==> config.mk <==
export PLATFORM = asap7
export DESIGN_NAME = led_sequencer
export DESIGN_NICKNAME = d
export VERILOG_FILES = /design/src/rtl/led_sequencer.sv
export SDC_FILE = /design/constraint.sdc
export NUM_CORES = 1
export LEC_CHECK = 0
export BUFFER_PORTS_ARGS = -buffer_cell BUFx2_ASAP7_75t_R
export CAP_MARGIN = 25
export CORE_MARGIN = 2
export CORE_UTILIZATION = 59
export CORNER = BC
export DETAILED_ROUTE_END_ITERATION = 8
export GPL_TIMING_DRIVEN = 0
export PLACE_DENSITY = 0.87
export SLEW_MARGIN = 15
export SYNTH_ARGS = -nofsm -noshare
export SYNTH_HDL_FRONTEND = slang
export SYNTH_SLANG_ARGS = --single-unit
==> constraint.sdc <==
# times in ps, capacitances in fF
create_clock -name clk_in -period 170 [get_ports clk_in]
set_input_delay 25.5 -clock clk_in [delete_from_list [all_inputs] [get_ports clk_in]]
set_output_delay 25.5 -clock clk_in [all_outputs]
set_load 1 [all_outputs]
==> src/rtl/led_sequencer.sv <==
// LED pattern sequencer driven by the half-period timer's square wave.
// Every level change of tick_in advances the selected pattern by one step.
module led_sequencer #(
    parameter int LEDS       = 6,
    parameter bit ACTIVE_LOW = 1'b1
) (
    input  logic            clk_in,
    input  logic            reset,
    input  logic            tick_in,
    input  logic [1:0]      mode,
    input  logic            pause,
    output logic [LEDS-1:0] led
);

    localparam int PW = $clog2(LEDS);

    localparam logic [LEDS-1:0] MASK    = {LEDS{ACTIVE_LOW}};
    localparam logic [LEDS-1:0] ONE     = LEDS'(1);
    localparam logic [PW-1:0]   POS_TOP = PW'(LEDS - 1);
    localparam logic [PW-1:0]   POS_ONE = PW'(1);

    typedef enum logic [1:0] {
        M_COUNT  = 2'd0,
        M_WALK   = 2'd1,
        M_BOUNCE = 2'd2,
        M_BLINK  = 2'd3
    } mode_e;

    logic            tick_q, tick_d;
    mode_e           mode_q, mode_d;
    logic [LEDS-1:0] pat_q, pat_d;
    logic [PW-1:0]   pos_q, pos_d;
    logic            dir_q, dir_d;
    logic [LEDS-1:0] led_q, led_d;

    mode_e mode_sel;
    logic  step;

    assign mode_sel = mode_e'(mode);
    assign step     = tick_in ^ tick_q;

    always_comb begin
        tick_d = tick_in;
        mode_d = mode_q;
        pat_d  = pat_q;
        pos_d  = pos_q;
        dir_d  = dir_q;
        led_d  = pat_q ^ MASK;

        // A mode change wins over a coincident step, even while paused.
        if (mode_sel != mode_q) begin
            mode_d = mode_sel;
            pos_d  = '0;
            dir_d  = 1'b0;
            unique case (mode_sel)
                M_COUNT,
                M_BLINK:  pat_d = '0;
                M_WALK,
                M_BOUNCE: pat_d = ONE;
            endcase
        end else if (step && !pause) begin
            unique case (mode_q)
                M_COUNT: pat_d = pat_q + ONE;
                M_WALK:  pat_d = {pat_q[LEDS-2:0], pat_q[LEDS-1]};
                M_BOUNCE: begin
                    // Reverse on the end LED itself, so neither end dwells.
                    if (!dir_q) begin
                        if (pos_q == POS_TOP) begin
                            dir_d = 1'b1;
                            pos_d = POS_TOP - POS_ONE;
                        end else begin
                            pos_d = pos_q + POS_ONE;
                        end
                    end else begin
                        if (pos_q == '0) begin
                            dir_d = 1'b0;
                            pos_d = POS_ONE;
                        end else begin
                            pos_d = pos_q - POS_ONE;
                        end
                    end
                    pat_d = ONE << pos_d;
                end
                M_BLINK: pat_d = ~pat_q;
            endcase
        end
    end

    always_ff @(posedge clk_in) begin
        if (!reset) begin
            tick_q <= 1'b0;
            mode_q <= M_COUNT;
            pat_q  <= '0;
            pos_q  <= '0;
            dir_q  <= 1'b0;
            led_q  <= MASK;
        end else begin
            tick_q <= tick_d;
            mode_q <= mode_d;
            pat_q  <= pat_d;
            pos_q  <= pos_d;
            dir_q  <= dir_d;
            led_q  <= led_d;
        end
    end

    assign led = led_q;

endmodule

# Word level (Yosys, flattened, before mapping)
# Cells that the tools add are included.
# word_totals
ff_bits	19
out_inout_bits	6
wordCells	44
# op_classes
addsub	3
n_eq_ne	8
n_shift	1
muxes	13
bitwise	3
reduce_logical	10
# ops
op	n
$pmux 6 s4	1
$mux 3	6
$mux 6	2
$pmux 6 s2	1
$eq 2x2->1 const B	4
$add 6x1->6 const B	1
$not 6->6	1
$reduce_or 2->1	3
$shl 1x3->6 const A	1
$eq 2x1->1 const B	2
$logic_not 2->1	2
$add 3x1->3 const B	1
$eq 3x3->1 const B	1
$logic_not 3->1	1
$mux 1	3
$sub 3x1->3 const B	1
$ne 2x2->1	1
$reduce_and 2->1	1
$reduce_bool 2->1	1
$logic_and 1x1->1	1
$logic_not 1->1	1
$not 1->1	1
$xor 1x1->1	1

# Longest topological paths before layout
# depth
word_depth	10
ltp_mapped	6
depth_no_buf	5

# Least setup slack after synthesis
# OpenSTA, ideal clock, no wires.
# synth_path
kind	register to register
startpoint	reg mode_q[1]
endpoint	reg pos_q[1]
setup_time_ps	15.0
arrival_time_ps	148.1
setup_slack_ps	6.8
stages_incl_launch_ff	6
n_path_buf	0
period_less_slack_ps	163.2
path_cell_list	DFFHQNx1 > INVx1 > AND5x2 > AND3x1 > OA21x2 > OA21x2
# synth_between
elab_chain_len	2
# synth_rtl
element	line	rtl
from (decl)	30	mode_e mode_q, mode_d;
from (signal assigned)	99	mode_q <= mode_d;
$eq 2x2->1 or $ne 2x2->1 (tied branches)	62, 51	
$reduce_and 2->1 (no source line) or $reduce_or 2->1 (tied branches)	--	
to (signal assigned)	101	pos_q <= pos_d;
to (decl)	32	logic [PW-1:0] pos_q, pos_d;
# Several ways; a longest one is shown, not always the timed one.
# A chain may end at the register's enable or synchronous reset.

# Worst setup path after layout
# layout_path
startpoint	reg pat_q[1]
endpoint	reg pat_q[4]
# layout_between
elab_chain_len	4
# layout_rtl
element	line	rtl
from (decl)	31	logic [LEDS-1:0] pat_q, pat_d;
from (signal assigned)	100	pat_q <= pat_d;
$add 6x1->6	63	M_COUNT: pat_d = pat_q + ONE;
$pmux 6 s4	62	unique case (mode_q)
$mux 6	61	end else if (step && !pause) begin
$mux 6	51	if (mode_sel != mode_q) begin
# No other way between the ends. The select of a mux whose other input is x is not followed.

==> key figures <==
Run status
  • Outcome: finished clean

Detailed routing
  • Vias per cell: 6.14
  • Pre-Repair DR Iteration Count: 4
  • Post-DRT Antenna Nets: 0
  • Wire length per cell: 1.52 µm
  • DRT iter0 DRCs: 35
  • Drt total wl: 301 µm
  • Detailed-route DRC error count: 0
  • DR vias: 1216

Finish
  • Layout cell share with drive strength beyond 1: 39.4%
  • Non-Filler Instances: 198
  • Layout Utilization: 74.2%
  • Diode count: 0
  • Synthesis-to-finish area growth: 15.3%
  • Nets: 167

Run
  • Max cap viols: 0

Floorplan
  • Chip width: 9.50 µm
  • Starting density of the core: 64.3%
  • IO Pins: 12
  • Row count: 19
  • Core ar.: 27.7 µm²
  • DIE HEIGHT: 9.50 µm
  • Die area: 90.2 µm²

Clock network
  • Clock transition at path regs: 26 ps
  • TritonCTS clock tree: done
  • Clk sinks: 19
  • Clock Latency Late Sink: 35 ps
  • CTS Buf Count: 3
  • Maximum clock path buffer count: 2
  • CTS H-tree depth: 1
  • Hold Buf Count CTS: 0
  • Root Buffer: BUFx2

Setup path
  • Largest stage delay, worst path: 40 ps
  • Crit-path slowest cell: DFFHQNx1
  • CP Launch Type: flip-flop
  • Critical path type: flip-flop to flip-flop
  • Crit Path Max Fanout: 8
  • Crit-path cells: BUFx4f -> OR4x2 -> XNOR2x1 -> NOR2x1 -> OR4x1 -> OA211x2
  • Critical Path AT: 199 ps
  • Crit end category: flip-flop
  • Critical path required time: 204 ps

Timing
  • Tmin final: 165 ps
  • Pins Over Slew Limit: 0
  • Final Hold Viols: 0
  • Slew headroom: 84.9%
  • Setup skew after layout: 3.25 ps
  • Slew @ Worst Pin: 48.2 ps
  • Final setup fails: 0
  • Sum Neg Setup Slack: 0 ps
  • Fmax: 6050 MHz
  • Period utilisation layout: 97.3%
  • Unrepaired setup endpoints after global routing: false

Logic synthesis
  • Synth area leaders: DFFHQNx1, NAND2x1, OA21x2
  • Adder-cell area share of the yosys netlist: 0%
  • Post-synthesis compound-gate area fraction: 23.7%
  • Cells after synthesis: 142
  • Synth Area per Inst: 0.125 µm²
  • Ys Warns: 1
  • Synth area leader: DFFHQNx1
  • Synthesized Nets: 148
  • Mapped cell area: 17.8 µm²
  • Xor/xnor share of the synthesized area: 7.53%
  • Number of library cell types mapped by synthesis: 33
  • FF+latch count, synth: 19
  • Main combinational cell family by area after synthesis: simple AND/OR/NAND/NOR gates
  • Share of the synthesized area in the top cell type: 31.1%
  • Seq/Total Area, Yosys: 31.1%
  • Simple-gate share of the synthesized area: 27.0%

GRT
  • Vias in the first global route: 1195
  • Largest net degree at the start of global routing: 12
  • Total congestion overflow: 0
  • All-Layer GR Usage: 4.25%
  • First-pass GRT wire length: 501 µm

Place
  • I/O Buffers: 11
  • GPL Wtd Cong: 0.507
  • DP Cell Count: 191
  • Post-DP HPWL: 235 µm

Power and ir drop
  • PD cells: 17900 mW/mm²
  • Maximum vdd drop: 0.00844 V
  • Power, Total: 0.369 mW
  • Pleak: 14.0 nW

Hold path
  • Hold WC Path Type: primary input to flip-flop
[cell usage after synthesis]
master    count
DFFHQNx1     19
INVx1        18
NAND2x1      14
AND2x2       10
AND3x1       10
AO21x1        9
OA21x2        9
NOR2x1        6
OR3x1         5
XNOR2x2       4
AO32x1        3
AOI21x1       3
BUFx3         3
OA211x2       3
AO22x1        2
BUFx6f        2
OAI21x1       2
OAI22x1       2
OR4x1         2
XNOR2x1       2
XOR2x1        2
AND4x2        1
AND5x2        1
AO221x1       1
AO222x2       1
AOI22x1       1
BUFx12f       1
BUFx2         1
BUFx4f        1
INVx5         1
NAND2x2       1
OA31x2        1
OR4x2         1
[where the power goes]
group          total (mW)  leakage, nW  switching [mW]  internal (mW)
Combinational      0.0730         10.7          0.0368         0.0362
Sequential          0.177         2.95         0.00391          0.173
Clock               0.119        0.359          0.0554         0.0637
Total               0.369         14.0          0.0961          0.273
[layer usage]
layer,vias up,global-route usage (%),wire length [µm]
M1,510,-,-
M6,0,0,0
M5,0,1.24,6
M3,65,8.74,160
M4,8,2.13,38
M2,633,8.49,96
M7,-,0,0
[worst max-delay path, delay by kind of cell, from the launching register on]
kind,cells,cell delay [ps]
AOI/OAI and AO/OA,1,25
xor gates and xnor gates,1,12
buffers and inverters,1,19
and+or+nand+nor,3,68
DFF,1,40
[registers in the layout, summed over array words and instances (netlist names)]
register and count:
dir_q 1, tick_q 1, led 6, mode_q 2
pos_q 3, pat_q 6
[through the flow]
step | worst slack (ps) | hold slack, ps | instance area, µm²
6_report | 4.67 | 5.33 | 20.5
5_1_grt | 0.670 | 3.31 | 20.5
4_1_cts | 0.232 | 5.37 | 20.2
3_5_place_dp | -0.989 | 42.1 | 19.7
3_3_place_gp | 1.60 | 42.3 | 19.7
2_1_floorplan | 6.85 | 28.5 | 17.8
[cell type report]
cell class / count / area [µm²]
multi-input combinational: 96 / 10.4
fill: 149 / 7.16
sequential: 19 / 5.57
tap: 38 / 1.11
timing repair buffer: 14 / 1.06
buffer: 8 / 1.01
inverter: 19 / 0.904
clock buffer: 4 / 0.452
[cells in the final DEF, fill, tap and decap left out, types with 3 or more instances in the layout]
cell      Yosys  routed
XNOR2x2       4       4
OA211x2       3       3
BUFx2         1      15
AO32x1        3       3
AO21x1        9       9
AOI21x1       3       3
OA21x2        9       9
AND2x2       10      10
NOR2x1        6       6
DFFHQNx1     19      17
NAND2x1      14      13
BUFx3         3       6
INVx1        18      17
OR3x1         5       5
AND3x1       10      10
[worst paths after layout]
kind | start | end | slack, ps | cells after the start
hold reg to reg | pat_q[5] | pat_q[5] | 43 | 1
setup / recovery | pat_q[1] | pat_q[4] | 5 | 6
setup reg to reg | pat_q[1] | pat_q[4] | 5 | 6
hold / removal | tick_in | tick_q | 5 | 2
[timing repair]
| action | in CTS | in global routing |
|---|---|---|
| setup endpoints to repair | 0 | 2 |
| setup buffers | 0 | 3 |
| gates resized for setup | 0 | 4 |
[cell families after synthesis]
group	Yosys count
buf+inv	27
compound gates	37
xor+xnor	8
flops	19
simple gates	51
No activity file was read; power rests on OpenSTA's default activity.
